==> src/rtl/mem_stage.sv <==
// MEM pipeline stage: decodes loads/stores, runs a two-state handshake with the
// data memory, and registers the M/W pipeline outputs for the writeback stage.
module mem_stage (
  input  logic        clk,
  input  logic        reset,
  input  logic [31:0] M_PC,
  input  logic [31:0] M_ins,
  input  logic [31:0] alu_res,
  input  logic [31:0] reg_rt,
  output logic        m_stall,
  output logic        dm_req,
  output logic        dm_we,
  output logic [3:0]  dm_be,
  output logic [31:0] dm_addr,
  output logic [31:0] dm_wdata,
  input  logic [31:0] dm_rdata,
  input  logic        dm_ack,
  output logic [31:0] W_PC,
  output logic [31:0] W_ins,
  output logic [31:0] W_alu_res,
  output logic [31:0] W_mem_read,
  output logic        misalign
);

  localparam logic [0:0] S_IDLE = 1'b0;
  localparam logic [0:0] S_BUSY = 1'b1;

  localparam logic [5:0] OP_LW  = 6'h23;
  localparam logic [5:0] OP_LH  = 6'h21;
  localparam logic [5:0] OP_LHU = 6'h25;
  localparam logic [5:0] OP_LB  = 6'h20;
  localparam logic [5:0] OP_LBU = 6'h24;
  localparam logic [5:0] OP_SW  = 6'h2B;
  localparam logic [5:0] OP_SH  = 6'h29;
  localparam logic [5:0] OP_SB  = 6'h28;

  logic [0:0]  state_q, state_d;
  logic [5:0]  op_q, op_d;
  logic [31:0] addr_q, addr_d;
  logic [3:0]  be_q, be_d;
  logic [31:0] wdata_q, wdata_d;
  logic        we_q, we_d;
  logic [31:0] pc_q, pc_d;
  logic [31:0] ins_q, ins_d;
  logic [31:0] alu_q, alu_d;
  logic [31:0] w_pc_q, w_pc_d;
  logic [31:0] w_ins_q, w_ins_d;
  logic [31:0] w_alu_q, w_alu_d;
  logic [31:0] w_mem_q, w_mem_d;
  logic        misalign_q, misalign_d;

  // Decode of the instruction currently presented by the M stage
  logic [5:0]  opcode;
  logic        is_load, is_store, is_mem, bad_align;
  logic [3:0]  new_be;
  logic [31:0] new_wdata;

  assign opcode = M_ins[31:26];

  always_comb begin
    is_load   = 1'b0;
    is_store  = 1'b0;
    bad_align = 1'b0;
    new_be    = 4'b1111;
    new_wdata = reg_rt;
    case (opcode)
      OP_LW: begin
        is_load   = 1'b1;
        bad_align = (alu_res[1:0] != 2'b00);
      end
      OP_LH, OP_LHU: begin
        is_load   = 1'b1;
        bad_align = alu_res[0];
      end
      OP_LB, OP_LBU: begin
        is_load   = 1'b1;
      end
      OP_SW: begin
        is_store  = 1'b1;
        bad_align = (alu_res[1:0] != 2'b00);
      end
      OP_SH: begin
        is_store  = 1'b1;
        bad_align = alu_res[0];
        new_be    = alu_res[1] ? 4'b1100 : 4'b0011;
        new_wdata = {2{reg_rt[15:0]}};
      end
      OP_SB: begin
        is_store  = 1'b1;
        new_be    = 4'b0001 << alu_res[1:0];
        new_wdata = {4{reg_rt[7:0]}};
      end
      default: ;
    endcase
    is_mem = is_load | is_store;
  end

  // Load extraction works off the latched op/address, never the live M inputs
  logic [7:0]  sel_byte;
  logic [15:0] sel_half;
  logic [31:0] load_data;

  always_comb begin
    case (addr_q[1:0])
      2'd0:    sel_byte = dm_rdata[7:0];
      2'd1:    sel_byte = dm_rdata[15:8];
      2'd2:    sel_byte = dm_rdata[23:16];
      default: sel_byte = dm_rdata[31:24];
    endcase
    sel_half = addr_q[1] ? dm_rdata[31:16] : dm_rdata[15:0];
    case (op_q)
      OP_LW:   load_data = dm_rdata;
      OP_LH:   load_data = {{16{sel_half[15]}}, sel_half};
      OP_LHU:  load_data = {16'h0000, sel_half};
      OP_LB:   load_data = {{24{sel_byte[7]}}, sel_byte};
      OP_LBU:  load_data = {24'h000000, sel_byte};
      default: load_data = 32'h0;
    endcase
  end

  always_comb begin
    state_d    = state_q;
    op_d       = op_q;
    addr_d     = addr_q;
    be_d       = be_q;
    wdata_d    = wdata_q;
    we_d       = we_q;
    pc_d       = pc_q;
    ins_d      = ins_q;
    alu_d      = alu_q;
    w_pc_d     = 32'h0;
    w_ins_d    = 32'h0;
    w_alu_d    = 32'h0;
    w_mem_d    = 32'h0;
    misalign_d = 1'b0;
    case (state_q)
      S_IDLE: begin
        if (is_mem && !bad_align) begin
          state_d = S_BUSY;
          op_d    = opcode;
          addr_d  = alu_res;
          be_d    = new_be;
          wdata_d = new_wdata;
          we_d    = is_store;
          pc_d    = M_PC;
          ins_d   = M_ins;
          alu_d   = alu_res;
        end else if (is_mem) begin
          misalign_d = 1'b1;
        end else begin
          w_pc_d  = M_PC;
          w_ins_d = M_ins;
          w_alu_d = alu_res;
        end
      end
      default: begin
        if (dm_ack) begin
          state_d = S_IDLE;
          w_pc_d  = pc_q;
          w_ins_d = ins_q;
          w_alu_d = alu_q;
          w_mem_d = load_data;
        end
      end
    endcase
  end

  always_ff @(posedge clk) begin
    if (reset) begin
      state_q    <= S_IDLE;
      op_q       <= 6'h0;
      addr_q     <= 32'h0;
      be_q       <= 4'h0;
      wdata_q    <= 32'h0;
      we_q       <= 1'b0;
      pc_q       <= 32'h0;
      ins_q      <= 32'h0;
      alu_q      <= 32'h0;
      w_pc_q     <= 32'h0;
      w_ins_q    <= 32'h0;
      w_alu_q    <= 32'h0;
      w_mem_q    <= 32'h0;
      misalign_q <= 1'b0;
    end else begin
      state_q    <= state_d;
      op_q       <= op_d;
      addr_q     <= addr_d;
      be_q       <= be_d;
      wdata_q    <= wdata_d;
      we_q       <= we_d;
      pc_q       <= pc_d;
      ins_q      <= ins_d;
      alu_q      <= alu_d;
      w_pc_q     <= w_pc_d;
      w_ins_q    <= w_ins_d;
      w_alu_q    <= w_alu_d;
      w_mem_q    <= w_mem_d;
      misalign_q <= misalign_d;
    end
  end

  // Request strobes are gated by the state so IDLE always shows them low
  assign dm_req   = (state_q == S_BUSY);
  assign dm_we    = dm_req & we_q;
  assign dm_be    = dm_req ? be_q : 4'h0;
  assign dm_addr  = {addr_q[31:2], 2'b00};
  assign dm_wdata = wdata_q;

  assign m_stall = !reset && (((state_q == S_IDLE) && is_mem && !bad_align) ||
                              ((state_q == S_BUSY) && !dm_ack));

  assign W_PC       = w_pc_q;
  assign W_ins      = w_ins_q;
  assign W_alu_res  = w_alu_q;
  assign W_mem_read = w_mem_q;
  assign misalign   = misalign_q;

endmodule

==> config.mk <==
export PLATFORM = asap7
export DESIGN_NAME = mem_stage
export DESIGN_NICKNAME = d
export VERILOG_FILES = /design/src/rtl/mem_stage.sv
export SDC_FILE = /design/constraint.sdc
export NUM_CORES = 1
export LEC_CHECK = 0
export BUFFER_PORTS_ARGS = -buffer_cell BUFx4_ASAP7_75t_R
export CAP_MARGIN = 20
export CORE_ASPECT_RATIO = 2
export CORE_MARGIN = 1
export CORE_UTILIZATION = 45
export CORNER = BC
export CTS_CLUSTER_SIZE = 8
export DETAILED_ROUTE_END_ITERATION = 12
export GPL_TIMING_DRIVEN = 0
export PLACE_DENSITY = 0.72
export REMOVE_ABC_BUFFERS = 1
export SETUP_SLACK_MARGIN = 10.0
export SLEW_MARGIN = 20
export SYNTH_ARGS = -nofsm -noshare
export SYNTH_HDL_FRONTEND = slang
export SYNTH_SLANG_ARGS = --single-unit
==> constraint.sdc <==
# times in ps, capacitances in fF
create_clock -name clk -period 530 [get_ports clk]
set_input_delay 53 -clock clk [delete_from_list [all_inputs] [get_ports clk]]
set_output_delay 53 -clock clk [all_outputs]
set_load 2 [all_outputs]
==> asap7_excerpts/config.mk <==
# Some lines of asap7/config.mk
# A value set with ?= is a default, which the design's own settings replace.
export DONT_USE_CELLS          = *x1p*_ASAP7* *xp*_ASAP7*
export DONT_USE_CELLS          += SDF* ICG*
export IO_PLACER_H             ?= M4
export IO_PLACER_V             ?= M5
export PLACE_DENSITY ?= 0.60
export MIN_ROUTING_LAYER       ?= M2
export MIN_CLK_ROUTING_LAYER   ?= M4
export MAX_ROUTING_LAYER       ?= M7
==> asap7_excerpts/tech.lef <==
# Some lines of asap7/lef/asap7_tech_1x_201209.lef
LAYER M2
  TYPE ROUTING ;
  DIRECTION HORIZONTAL ;
  WIDTH 0.018 ;
  PITCH 0.045 0.036 ;
END M2
LAYER M3
  TYPE ROUTING ;
  DIRECTION VERTICAL ;
  PITCH 0.036 ;
  WIDTH 0.018 ;
END M3
LAYER M4
  TYPE ROUTING ;
  DIRECTION HORIZONTAL ;
  PITCH 0.048 ;
  WIDTH 0.024 ;
END M4
LAYER M5
  TYPE ROUTING ;
  DIRECTION VERTICAL ;
  PITCH 0.048 ;
  WIDTH 0.024 ;
END M5
LAYER M6
  TYPE ROUTING ;
  DIRECTION HORIZONTAL ;
  PITCH 0.064 ;
  WIDTH 0.032 ;
END M6
LAYER M7
  TYPE ROUTING ;
  DIRECTION VERTICAL ;
  PITCH 0.064 ;
  WIDTH 0.032 ;
  TYPE ROUTING ;
  DIRECTION VERTICAL ;
END M7
# Some lines of asap7/lef/asap7sc7p5t_28_R_1x_220121a.lef
SITE asap7sc7p5t
  CLASS CORE ;
  SIZE 0.054 BY 0.270 ;
END asap7sc7p5t
==> asap7_excerpts/setRC.tcl <==
# Some lines of asap7/setRC.tcl
# kohm/um and fF/um, for estimates until the routed wires are extracted.
set_layer_rc -layer M2 -resistance 4.62311E-02 -capacitance 1.84542E-01
set_layer_rc -layer M3 -resistance 3.63251E-02 -capacitance 1.53955E-01
set_layer_rc -layer M4 -resistance 2.03083E-02 -capacitance 1.89434E-01
set_layer_rc -layer M5 -resistance 1.93005E-02 -capacitance 1.71593E-01
set_layer_rc -layer M6 -resistance 1.18619E-02 -capacitance 1.76146E-01
set_layer_rc -layer M7 -resistance 1.25311E-02 -capacitance 1.47030E-01
set_wire_rc -signal -resistance 3.23151E-02 -capacitance 1.73323E-01
set_wire_rc -clock -resistance 5.13971E-02 -capacitance 1.44549E-01
==> asap7_excerpts/cells.lib <==
/* An excerpt, not the whole library; the values are those that the flow read. Cells: for some kinds
   of gate, the type with the most total area after synthesis (run 1). It also covers part of the
   worst setup path after synthesis (run 1). Delay tables are given for some arcs of that path, cut
   to the rows and columns near its slews and loads. Of an arc's conditions, only those that set its
   delay on the path are kept. Further tables are examples, with their first few index points only.
   Units and nominal conditions, the same in each file, are given once. Other cells, attributes and
   tables are omitted. */
/* asap7/lib/NLDM/asap7sc7p5t_AO_RVT_FF_nldm_211120.lib.gz */
library (asap7sc7p5t_AO_RVT_FF_nldm_211120) {
  delay_model : table_lookup;
  capacitive_load_unit (1,ff);
  leakage_power_unit : "1pW";
  time_unit : "1ps";
  voltage_unit : "1V";
  input_threshold_pct_fall : 50;
  input_threshold_pct_rise : 50;
  nom_temperature : 0;
  nom_voltage : 0.77;
  output_threshold_pct_fall : 50;
  output_threshold_pct_rise : 50;
  slew_lower_threshold_pct_fall : 10;
  slew_lower_threshold_pct_rise : 10;
  slew_upper_threshold_pct_fall : 90;
  slew_upper_threshold_pct_rise : 90;
  operating_conditions (PVT_0P77V_0C) {
    process : 1;
    temperature : 0;
    voltage : 0.77;
  }
  lu_table_template (delay_template_7x7_x1) {
    variable_1 : input_net_transition;
    variable_2 : total_output_net_capacitance;
  }
  cell (AO21x1_ASAP7_75t_R) {
    area : 0.08748;
    pin (Y) {
      direction : output;
      function : "(A1 * A2) + (B)";
      timing () {
        related_pin : "A1";
        timing_sense : positive_unate;
        timing_type : combinational;
        cell_fall (delay_template_7x7_x1) {
          index_1 ("5, 10, 20");
          index_2 ("0.72, 1.44");
          values ( \
            "14.2571, 16.4411", \
            "15.7496, 17.9323", \
            "18.6259, 20.8265" \
          );
        }
      }
      timing () {
        related_pin : "B";
        timing_sense : positive_unate;
        timing_type : combinational;
        when : "(!A1 * A2)";
        cell_fall (delay_template_7x7_x1) {
          index_1 ("5, 10, 20");
          index_2 ("0.72, 1.44");
          values ( \
            "14.9859, 17.1689", \
            "16.1007, 18.2854", \
            "18.1893, 20.3957" \
          );
        }
      }
    }
    pin (A1) {
      direction : input;
      capacitance : 0.620008;
    }
    pin (A2) {
      direction : input;
      capacitance : 0.634173;
    }
    pin (B) {
      direction : input;
      capacitance : 0.634463;
    }
  }
  cell (AO32x1_ASAP7_75t_R) {
    area : 0.11664;
    leakage_power () {
      value : 81.0493;
    }
    pin (Y) {
      direction : output;
      function : "(A1 * A2 * A3) + (B1 * B2)";
    }
    pin (A1) {
      direction : input;
      capacitance : 0.555933;
    }
    pin (A2) {
      direction : input;
      capacitance : 0.469737;
    }
    pin (A3) {
      direction : input;
      capacitance : 0.517448;
    }
    pin (B1) {
      direction : input;
      capacitance : 0.485909;
    }
    pin (B2) {
      direction : input;
      capacitance : 0.443089;
    }
  }
}
/* asap7/lib/NLDM/asap7sc7p5t_INVBUF_RVT_FF_nldm_220122.lib.gz */
library (asap7sc7p5t_INVBUF_RVT_FF_nldm_211120) {
  lu_table_template (delay_template_7x7_x1) {
    variable_1 : input_net_transition;
    variable_2 : total_output_net_capacitance;
  }
  cell (BUFx6f_ASAP7_75t_R) {
    area : 0.1458;
    pin (Y) {
      direction : output;
      function : "A";
      timing () {
        related_pin : "A";
        timing_sense : positive_unate;
        timing_type : combinational;
        cell_fall (delay_template_7x7_x1) {
          index_1 ("10, 20");
          index_2 ("5.76, 11.52");
          values ( \
            "14.9841, 17.745", \
            "18.0847, 20.795" \
          );
        }
      }
    }
    pin (A) {
      direction : input;
      capacitance : 1.33316;
    }
  }
  cell (INVx1_ASAP7_75t_R) {
    area : 0.04374;
    leakage_power () {
      value : 32.6162;
    }
    pin (Y) {
      direction : output;
      function : "!A";
    }
    pin (A) {
      direction : input;
      capacitance : 0.683716;
    }
  }
}
/* asap7/lib/NLDM/asap7sc7p5t_OA_RVT_FF_nldm_211120.lib.gz */
library (asap7sc7p5t_OA_RVT_FF_nldm_211120) {
  lu_table_template (delay_template_7x7_x1) {
    variable_1 : input_net_transition;
    variable_2 : total_output_net_capacitance;
  }
  power_lut_template (power_template_7x7_x1) {
    variable_1 : input_transition_time;
    variable_2 : total_output_net_capacitance;
  }
  cell (OA211x2_ASAP7_75t_R) {
    area : 0.11664;
    leakage_power () {
      value : 109.87;
    }
    pin (Y) {
      direction : output;
      function : "(A1 * B * C) + (A2 * B * C)";
      timing () {
        related_pin : "B";
        timing_sense : positive_unate;
        timing_type : combinational;
        when : "(A1 * A2 * C)";
        cell_fall (delay_template_7x7_x1) {
          index_1 ("5, 10");
          index_2 ("1.44, 2.88");
          values ( \
            "25.5709, 28.4498", \
            "27.1545, 30.0301" \
          );
        }
      }
      internal_power () {
        related_pin : "C";
        when : "(!A1 * A2 * B)";
        rise_power (power_template_7x7_x1) {
          index_1 ("5, 10, 20");
          index_2 ("1.44, 2.88");
          values ( \
            "0.241871, 0.248194", \
            "0.239628, 0.245737", \
            "0.236844, 0.242005" \
          );
        }
      }
    }
    pin (A1) {
      direction : input;
      capacitance : 0.541166;
    }
    pin (A2) {
      direction : input;
      capacitance : 0.570419;
    }
    pin (B) {
      direction : input;
      capacitance : 0.437017;
    }
    pin (C) {
      direction : input;
      capacitance : 0.447261;
    }
  }
  cell (OA21x2_ASAP7_75t_R) {
    area : 0.10206;
    pin (Y) {
      direction : output;
      function : "(A1 * B) + (A2 * B)";
      timing () {
        related_pin : "A1";
        timing_sense : positive_unate;
        timing_type : combinational;
        cell_rise (delay_template_7x7_x1) {
          index_1 ("20, 40");
          index_2 ("1.44, 2.88");
          values ( \
            "20.0816, 22.6091", \
            "24.225, 26.8158" \
          );
        }
      }
    }
    pin (A1) {
      direction : input;
      capacitance : 0.618357;
    }
    pin (A2) {
      direction : input;
      capacitance : 0.64849;
    }
    pin (B) {
      direction : input;
      capacitance : 0.636321;
    }
  }
}
/* asap7/lib/NLDM/asap7sc7p5t_SIMPLE_RVT_FF_nldm_211120.lib.gz */
library (asap7sc7p5t_SIMPLE_RVT_FF_nldm_250407) {
  lu_table_template (delay_template_7x7) {
    variable_1 : input_net_transition;
    variable_2 : total_output_net_capacitance;
  }
  cell (NOR2x1_ASAP7_75t_R) {
    area : 0.08748;
    pin (Y) {
      direction : output;
      function : "(!A * !B)";
      timing () {
        related_pin : "B";
        timing_sense : negative_unate;
        timing_type : combinational;
        cell_rise (delay_template_7x7) {
          index_1 ("5, 10, 20");
          index_2 ("2.88, 5.76, 11.52");
          values ( \
            "11.7201, 19.1487, 33.8854", \
            "13.2457, 20.7021, 35.4657", \
            "16.3684, 23.8618, 38.6546" \
          );
        }
      }
    }
    pin (A) {
      direction : input;
      capacitance : 1.08944;
    }
    pin (B) {
      direction : input;
      capacitance : 1.10419;
    }
  }
}
/* asap7/lib/NLDM/asap7sc7p5t_SEQ_RVT_FF_nldm_220123.lib */
library (asap7sc7p5t_SEQ_RVT_FF_nldm_220123) {
  power_lut_template (passive_power_template_7x1) {
    variable_1 : input_transition_time;
  }
  cell (DFFHQNx1_ASAP7_75t_R) {
    area : 0.2916;
    leakage_power () {
      value : 150.698;
    }
    pin (QN) {
      direction : output;
      function : "IQN";
    }
    pin (CLK) {
      direction : input;
      capacitance : 0.52201;
      internal_power () {
        when : "(!D * !QN)";
        fall_power (passive_power_template_7x1) {
          index_1 ("5, 10");
          values ( \
            "0.729938, 0.724046" \
          );
        }
      }
    }
    pin (D) {
      direction : input;
      capacitance : 0.62135;
    }
    ff (IQN,IQNN) {
      clocked_on : "CLK";
      next_state : "!D";
    }
  }
}
== The excerpt's cells in the synthesized netlist (run 1) ==
Cells by type
  DFFHQNx1: count 263, total area 76.691 µm²
  OA211x2: count 136, total area 15.863 µm²
  AO32x1: count 105, total area 12.247 µm²
  INVx1: count 269, total area 11.766 µm²
  OA21x2: count 41, total area 4.184 µm²
  AO21x1: count 25, total area 2.187 µm²
  NOR2x1: count 9, total area 0.787 µm²
  BUFx6f: count 5, total area 0.729 µm²
  types not in the excerpt (19): count 375, total area 32.659 µm²
  total: count 1228, total area 157.114 µm²

== Worst setup path after synthesis (run 1), arc by arc ==
OpenSTA, ideal clock, no wires.
Launch
  path kind: in2out
  arrival at the input port: 53.0 ps
Arc by arc
  AO21x1: pins B -> Y, edges fall -> fall, slew at the input 0.0 ps, output load 0.43 fF, arc delay 13.0 ps, output arrival 66.0 ps
  OA211x2: pins B -> Y, edges fall -> fall, slew at the input 5.8 ps, output load 1.26 fF, arc delay 25.5 ps, output arrival 91.5 ps
  AO21x1: pins A1 -> Y, edges fall -> fall, slew at the input 10.8 ps, output load 1.33 fF, arc delay 17.8 ps, output arrival 109.3 ps
  BUFx6f: pins A -> Y, edges fall -> fall, slew at the input 10.2 ps, output load 6.01 fF, arc delay 15.2 ps, output arrival 124.5 ps
  NOR2x1: pins B -> Y, edges fall -> rise, slew at the input 8.5 ps, output load 3.00 fF, arc delay 13.1 ps, output arrival 137.6 ps
  BUFx2: pins A -> Y, edges rise -> rise, slew at the input 20.9 ps, output load 6.20 fF, arc delay 24.2 ps, output arrival 161.8 ps
  OA21x2: pins A1 -> Y, edges rise -> rise, slew at the input 21.4 ps, output load 2.00 fF, arc delay 21.4 ps, output arrival 183.2 ps
End of the path
  arrival: 183.2 ps
  required time: 477.0 ps
  path slack: 293.8 ps

==> flow_summary.yaml, run 1 <==
die:
  chipWidth_um: 15.21
  die-area_um2: 432.4
  rows: 97
  die_y_um: 28.42
  initial_utilization_pct: 45.53
  core_um2: 345.1
  pin_count: 363
drt:
  drc: 0
  drtAntennaViolNets: 0
  routed_wirelength_mm: 4.180
  drt_iter0_drc: 330
  viasPerCell: 7.104
  routedWlPerCell_um: 2.462
  first_pass_iters: 4
  vias: 12060
power:
  power_mw: 2.087
  power_leakage_nw: 137.8
  vdd_drop_max_mv: 3.591
  cellPowerDensity_nw_per_um2: 10150
placement:
  port_buffers: 360
  dp_slack_ps: 72.87
  gp_congestion: 0.6323
  place_hpwl_mm: 2.959
clock_tree:
  htree_levels: 2
  postCtsSetupRepairBufs: 0
  cts_buffers: 38
  clock_latency_ps: 66
  cts_root_buf: "BUFx8"
  cts.clk_slew.worst_paths_ps: 8
  cts_buffer_depth: 3
  tritoncts: "done"
  cts.sinks: 263
setup_path:
  reg2reg_from: "dm_req$_SDFF_PP0_"
  rrSetupSlack_ps: 239
  critPathArrivalTime_ps: 418
  path_max_fanout: 74
  end_kind: "output pin"
  start_kind: "input pin"
  crit_start: "M_ins[26]"
  reg2reg_depth: 6
  crit_top_cell: "BUFx16f"
  cp_slowest_stage_delay_ps: 62
  critPathRequiredTime_ps: 477
  slowest_stage: "OR3x4"
  critPathKind: "in -> out"
  crit_chain: "BUFx4 -> INVx1 -> OA21x2 -> OR3x4 -> BUFx16f -> NOR2x2 -> BUFx16f -> BUFx16f -> OA21x2 -> BUFx4"
  cp-endpoint: "m_stall"
  worstReg2RegEnd: "pc_q[14]$_SDFFE_PP0P_"
synthesis:
  synth_cell_types: 27
  avgSynthCellArea_um2: 0.1279
  yosysSeqAreaShare_pct: 48.81
  syn_area_um2: 157.1
  synthAdderAreaFrac_pct: 0
  ys_ff_latch: 263
  yosys_warnings: 1
  synthXorXnorAreaFrac_pct: 0
  synth_compound_area_share_pct: 23.25
  synthArstFlopShare_pct: 0
  synth_comb_area_leader: "compound AO/OA/AOI/OAI gates"
  synth_flop_cell: "DFFHQNx1"
  post_synth_inst_count: 1228
  synth-simple-area-share_pct: 13.20
finish:
  area_growth_pct: 30.95
  num_antenna_cells: 0
  num-nets-final: 1665
  drive_above_1_share_pct: 45.28
timing:
  drv_slew: 0
  finalHoldViolations: 0
  clock_skew_ps: 6.034
  setup_slack_ps: 58.96
  worstMarginPinSlew_ps: 150.2
  setup_viol: 0
  rsz0062_at_grt: "no"
  whs_ps: 6.798
  slew_headroom_pct: 53.05
  clock.fmax_ghz: 2.123
  fin_crit_sh_pct: 88.88
  setup_tns_ps: 0
  period_needed_ps: 471.0
run:
  cap_violations: 0
hold_path:
  hold_class: "in -> reg"
global_routing:
  grt_max_degree: 87
  grt_overflow_total: 0
  grt_pass1_vias: 11460
  grt_usage_pct: 11.36
  grt_pass1_wl_mm: 6.218
outcome:
  status: "completed"
power by group:
part	internal, mW	switching (mW)	leakage (nW)	total (mW)
registers	0.809	0.0143	42.8	0.823
clock network	0.659	0.325	12.5	0.984
logic	0.158	0.122	82.5	0.280
total	1.63	0.462	138	2.09
layout by cell type (no fill, tap or decap), types with 6 or more instances in the layout:
cell type and instances:
OA211x2 136, AO21x1 24, OR4x1 24, AO32x1 105, OA21x2 41, AND2x2 75
BUFx4 360, DFFHQNx1 263, AND3x1 6, NOR2x1 8, BUFx16f 51, INVx1 268
OAI21x1 6, OR3x1 104
worst min path at each step:
stage,from,end,slack [ps],depth (start not counted)
finish,M_PC[28],W_PC[28]$_SDFF_PP0_,7,2
detailed placement,ins_q[0]$_SDFFE_PP0P_,W_ins[0]$_SDFF_PP0_,43,2
floorplan,pc_q[0]$_SDFFE_PP0P_,W_PC[0]$_SDFF_PP0_,42,2
CTS,M_PC[28],W_PC[28]$_SDFF_PP0_,2,2
global route,alu_res[16],W_alu_res[16]$_SDFF_PP0_,2,2
global placement,ins_q[25]$_SDFFE_PP0P_,W_ins[25]$_SDFF_PP0_,43,2
cells by family (layout without fill, tap and decap cells):
kind of cell    Yosys count  count (layout)
other cells               1               2
buf+inv                 412             687
compound gates          321             321
flops                   263             263
simple gates            231             231
per-layer routing:
layer / vias to the layer above / global-route usage, % / routed length (um)
M1: 4676 / - / -
M2: 6297 / 21.78 / 1310
M3: 883 / 23.77 / 2063
M4: 207 / 5.229 / 536
M5: 0 / 4.765 / 270
M6: 0 / 0 / 0
M7: - / 0 / 0
area by class of cell:
class | instances | area (um^2)
Inverter | 269 | 11.80
Tie cell | 2 | 0.08748
Sequential cell | 263 | 76.69
Timing Repair Buffer | 376 | 41.63
Fill cell | 1746 | 139.3
Clock buffer | 42 | 12.50
Tap cell | 194 | 5.657
Multi-Input combinational cell | 552 | 57.39
synthesized netlist by cell type (all sizes together) (7+ instances only):
cell	count	area, um^2
AND2	75	6.561
AND3	7	0.6124
AO21	25	2.187
AO32	105	12.25
BUF	143	11.36
DFFHQN	263	76.69
INV	269	11.77
NOR2	9	0.7873
OA21	41	4.184
OA211	136	15.86
OR3	105	9.185
OR4	24	2.449
critical path, delay by kind of cell:
family / cells / cell delay [ps]
simple gates: 2 / 93
buf+inv: 6 / 167
compound gates: 2 / 54
sequential cells by signal, indices dropped and copies added, names as in the netlist:
register	cells
dm_req	1
W_PC	32
misalign	1
dm_wdata	32
W_ins	32
W_mem_read	32
alu_q	32
ins_q	26
pc_q	32
we_q	1
W_alu_res	32
op_q	6
be_q	4
what timing repair did:
action | 4_1_cts | 5_1_grt
hold endpoints to repair | 1 | 0
gates resized for setup | 0 | 0
hold buffers | 1 | 0
through the flow:
stage,cell area [um^2],utilization (%),cells
2_1_floorplan,145.8,-,1086
3_3_place_gp,188.2,54.54,1640
4_1_cts,205.7,59.62,1698
3_5_place_dp,193.2,55.98,1655
6_report,205.7,59.62,1698
5_1_grt,205.7,59.62,1698
(Power assumes the default switching activity.)
==> run 2: changes to the inputs <==
==> constraint.sdc (replaced) <==
# times in ps, capacitances in fF
create_clock -name clk -period 568 [get_ports clk]
set_input_delay 56.8 -clock clk [delete_from_list [all_inputs] [get_ports clk]]
set_output_delay 56.8 -clock clk [all_outputs]
set_load 2 [all_outputs]
==> run 2 against run 1 <==
First-iteration DRC count is 1.2% lower; routed wire length is 0.26% lower; non-clock buffer count fell by 1; combinational power shrank 7%; clock skew grew 0.15 ps; global-route usage about the same; die area unchanged; total power shrank 6.7%; critical endpoint unchanged; largest power group unchanged.
==> flow_summary.yaml, run 2 (same netlist as run 1, synthesis figures left out) <==
timing:
  finalHoldViolations: 0
  fin_crit_sh_pct: 84.31
  worstMarginPinSlew_ps: 147.6
  clock_skew_ps: 6.182
  setup_viol: 0
  slew_headroom_pct: 53.87
  period_needed_ps: 478.9
  drv_slew: 0
  rsz0062_at_grt: "no"
  clock.fmax_ghz: 2.088
  setup_slack_ps: 89.11
drt:
  vias: 12140
  drc: 0
  first_pass_iters: 4
  drtAntennaViolNets: 0
  top_layer_used: "M5"
  detailroute.wirelength.m4_um: 542
  routed_wirelength_mm: 4.169
  drt_iter0_drc: 326
  viasPerCell: 7.154
  m3_length_mm: 2.050
  wl_m2_mm: 1.301
  routedWlPerCell_um: 2.457
run:
  cap_violations: 0
clock_tree:
  cts_buffer_depth: 3
  cts.sinks: 263
  clock_latency_ps: 66
  postCtsHoldBufs: 0
  htree_levels: 2
  tritoncts: "done"
  cts_buffers: 38
  cts.clk_slew.worst_paths_ps: 7
  cts_resized: 0
  cts_root_buf: "BUFx8"
  postCtsSetupRepairBufs: 0
finish:
  layout_commonest_cell: "BUFx4"
  final_area_um2: 205.7
  num_antenna_cells: 0
  num-nets-final: 1664
  final_cell_mix: "BUFx4, INVx1, DFFHQNx1"
  drive_above_1_share_pct: 45.24
  stdcell_count: 1697
  nFillCells: 1744
  area_growth_pct: 30.90
global_routing:
  grt_overflow_total: 0
  grt_usage_pct: 11.35
  grt_max_degree: 87
  grt_pass1_wl_mm: 6.217
  grt_pass1_vias: 11460
power:
  power_leakage_nw: 137.8
  cellPowerDensity_nw_per_um2: 9466
  vdd_drop_max_mv: 3.352
die:
  core_um2: 345.1
  die-area_um2: 432.4
  rows: 97
  initial_utilization_pct: 45.53
  die_y_um: 28.42
  chipWidth_um: 15.21
  pin_count: 363
setup_path:
  crit_top_cell: "BUFx16f"
  critPathArrivalTime_ps: 422
  rrSetupSlack_ps: 278
  crit_chain: "BUFx4 -> INVx1 -> OA21x2 -> OR3x4 -> BUFx16f -> NOR2x2 -> BUFx16f -> BUFx16f -> OA21x2 -> BUFx4"
  path_max_fanout: 74
  worstReg2RegEnd: "alu_q[2]$_SDFFE_PP0P_"
  cp_slowest_stage_delay_ps: 63
  reg2reg_depth: 6
  critPathRequiredTime_ps: 511
  reg2reg_from: "dm_req$_SDFF_PP0_"
  end_kind: "output pin"
  start_kind: "input pin"
  slowest_stage: "OR3x4"
  critPathKind: "in -> out"
hold_path:
  min_to: "be_q[1]$_SDFFE_PP0P_"
  hold_class: "in -> reg"
  min_from: "reset"
  whs_path_depth: 2
placement:
  place_hpwl_mm: 2.959
  port_buffers: 360
  dp_slack_ps: 103.3
  gp_congestion: 0.6323
  dp.cells: 1655
  placed_area_um2: 193.2
outcome:
  status: "completed"
==> run 2: cell types whose count changed in the layout (fill, tap and decap cells not counted), sizes merged <==
| cell | previous run | this run |
|---|---|---|
| BUF | 418 | 417 |
==> run 2: cell type report <==
type | count | area [um^2] | share of cell area (%)
Clock buffer | 42 | 12.50 | 6.075
Sequential cell | 263 | 76.69 | 37.29
Multi-Input combinational cell | 552 | 57.39 | 27.90
Tap cell | 194 | 5.657 | 2.751
Timing Repair Buffer | 375 | 41.55 | 20.20
Tie cell | 2 | 0.08748 | 0.04254
Inverter | 269 | 11.80 | 5.735
==> run 2: per-stage QoR <==
stage | total power, mW | utilization [%] | hold slack (ps) | TNS [ps]
2_1_floorplan | 0.9297 | - | 42.39 | -59593
3_3_place_gp | 1.056 | 54.54 | 42.85 | -136186
3_5_place_dp | 1.043 | 55.98 | 43.46 | 0
4_1_cts | 1.956 | 59.60 | 1.123 | 0
5_1_grt | 1.991 | 59.60 | 1.169 | 0
6_report | 1.947 | 59.60 | 4.885 | 0
==> run 2: power breakdown <==
| group | switching [mW] | internal [mW] | leakage (nW) | total (mW) |
|---|---|---|---|---|
| clock network | 0.303 | 0.615 | 12.5 | 0.918 |
| logic | 0.114 | 0.147 | 82.5 | 0.261 |
| registers | 0.0134 | 0.755 | 42.8 | 0.768 |
| total | 0.430 | 1.52 | 138 | 1.95 |
==> run 2: worst max-delay path by stage <==
| stage | start | end | slack [ps] | cells past startpoint |
|---|---|---|---|---|
| final | M_ins[26] | m_stall | 89 | 10 |
| after global routing | M_ins[26] | m_stall | 73 | 10 |
| after CTS | M_ins[26] | m_stall | 103 | 10 |
| after detailed placement | M_ins[26] | m_stall | 103 | 10 |
| after global placement | M_ins[26] | m_stall | -951 | 7 |
| after floorplan | M_ins[26] | m_stall | -473 | 5 |
==> run 2: metal layers <==
layer	global-route usage, %	vias to the layer above
M1	-	4674
M6	0	0
M7	0	-
M3	23.78	895
M2	21.79	6361
M4	5.211	211
M5	4.756	0
==> run 2: critical path: cells and delay by family <==
| family | cells | cell delay, ps |
|---|---|---|
| AO/OA/AOI/OAI | 2 | 54 |
| buffers and inverters | 6 | 167 |
| AND/OR/NAND/NOR | 2 | 94 |
==> run 3: changes to the inputs <==
--- a/config.mk
+++ b/config.mk
@@ -14,7 +14,7 @@
 export CTS_CLUSTER_SIZE = 8
 export DETAILED_ROUTE_END_ITERATION = 12
 export GPL_TIMING_DRIVEN = 0
-export PLACE_DENSITY = 0.72
+export PLACE_DENSITY = 0.74
 export REMOVE_ABC_BUFFERS = 1
 export SETUP_SLACK_MARGIN = 10.0
 export SLEW_MARGIN = 20
==> constraint.sdc (replaced) <==
# times in ps, capacitances in fF
create_clock -name clk -period 380 [get_ports clk]
set_input_delay 38 -clock clk [delete_from_list [all_inputs] [get_ports clk]]
set_output_delay 38 -clock clk [all_outputs]
set_load 2 [all_outputs]
==> run 3 against run 2 <==
Final cell count grew 6.8%; sequential cell count unchanged; routed wire length grew 4.0%; clock power increased by 49%; combinational power up 60%; sequential power increased by 50%; final area is 4.0% higher; clock skew up 0.36 ps; first-iteration DRC count up 1.5%; register-to-register slack got worse by 210 ps; critical path type is now reg -> out; highest routed layer unchanged.
==> flow_summary.yaml, run 3 (same netlist as run 1, synthesis figures left out) <==
finish:
  final_area_um2: 213.9
  area_growth_pct: 36.16
  fin_util_pct: 62.00
  num_antenna_cells: 0
  drive_above_1_share_pct: 49.01
  stdcell_count: 1812
  layout_commonest_cell: "BUFx4"
  final_cell_mix: "BUFx4, INVx1, DFFHQNx1"
  nFillCells: 1643
  num-nets-final: 1779
clock_tree:
  cts.clk_slew.worst_paths_ps: 8
  cts_root_buf: "BUFx8"
  postCtsSetupRepairBufs: 0
  clock_latency_ps: 67
  cts_buffers: 38
  cts.sinks: 263
  cts_resized: 0
  htree_levels: 2
  tritoncts: "done"
  cts_buffer_depth: 3
timing:
  drv_slew: 0
  clock.fmax_ghz: 2.814
  rsz0062_at_grt: "no"
  worstMarginPinSlew_ps: 152.9
  fin_crit_sh_pct: 93.52
  whs_ps: 3.515
  setup_tns_ps: 0
  slew_headroom_pct: 52.21
  period_needed_ps: 355.4
  finalHoldViolations: 0
  clock_skew_ps: 6.539
  setup_slack_ps: 24.61
  setup_viol: 0
setup_path:
  critPathArrivalTime_ps: 317
  end_kind: "output pin"
  critPathKind: "reg -> out"
  start_kind: "register"
  critPathRequiredTime_ps: 342
  crit_chain: "INVx1 -> AO21x2 -> BUFx16f -> NOR2x2 -> OA21x2 -> BUFx4"
  slowest_stage: "DFFHQNx1"
  cp_slowest_stage_delay_ps: 63
  path_max_fanout: 37
power:
  power_leakage_nw: 142.7
  vdd_drop_max_mv: 5.794
  power_mw: 2.940
  cellPowerDensity_nw_per_um2: 13740
die:
  die_y_um: 28.42
  core_um2: 345.1
  initial_utilization_pct: 45.53
  die-area_um2: 432.4
  chipWidth_um: 15.21
  rows: 97
  pin_count: 363
drt:
  first_pass_iters: 4
  routedWlPerCell_um: 2.393
  drtAntennaViolNets: 0
  drt_iter0_drc: 331
  vias: 12830
  drc: 0
  viasPerCell: 7.082
  routed_wirelength_mm: 4.337
hold_path:
  hold_class: "in -> reg"
placement:
  placed_area_um2: 193.0
  gp_congestion: 0.6173
  place_hpwl_mm: 2.988
  port_buffers: 360
  dp.cells: 1655
  dp_slack_ps: 13.33
global_routing:
  grt_usage_pct: 11.73
  grt_overflow_total: 0
  grt_max_degree: 93
  grt_pass1_vias: 12230
  grt_pass1_wl_mm: 6.474
run:
  cap_violations: 0
outcome:
  status: "completed"
## run 3: changes by cell type in the layout (fill, tap and decap cells not counted), sizes merged
| cell | change |
|---|---|
| BUF | +113 |
| NOR2 | +1 |
| AO21 | +1 |
## run 3: timing repair
action,CTS,global route
hold buffers,113,0
setup endpoints to repair,1,0
endpoints found under the hold margin,100,0
## run 3: worst max-delay path: cells and delay by family (launching register included)
kind	cells	cell delay, ps
compound gates	2	75
buf+inv	3	75
flops	1	63
simple gates	1	31
## run 3: path summary, 6_finish.rpt
kind / start / depth (start not counted) / slack [ps] / to
worst max-delay path: dm_req$_SDFF_PP0_ / 6 / 25 / m_stall
worst min-delay path: alu_res[23] / 3 / 4 / W_alu_res[23]$_SDFF_PP0_
worst min register to register: pc_q[27]$_SDFFE_PP0P_ / 2 / 40 / W_PC[27]$_SDFF_PP0_
worst max register to register: dm_req$_SDFF_PP0_ / 7 / 72 / alu_q[10]$_SDFFE_PP0P_
## run 3: cell type report
type	instances	area (um^2)	area share, %
timing repair buffer	488	49.64	23.21
multi-input combinational	554	57.56	26.91
inverter	269	11.80	5.514
clock buffer	42	12.50	5.841
sequential	263	76.69	35.85
tap	194	5.657	2.644
tie	2	0.08748	0.04089
## run 3: report_power, final
group	internal (mW)	leakage, nW	switching [mW]
registers	1.13	42.8	0.0202
clock network	0.919	12.5	0.455
logic	0.238	87.3	0.180
## run 3: routing by layer
metal	GRT usage [%]	routed length (um)	vias up
M7	0	0	-
M6	0	0	0
M5	4.597	259	0
M4	4.574	523	223
M3	25.18	2167	971
M2	22.77	1386	6731
M1	-	-	4907
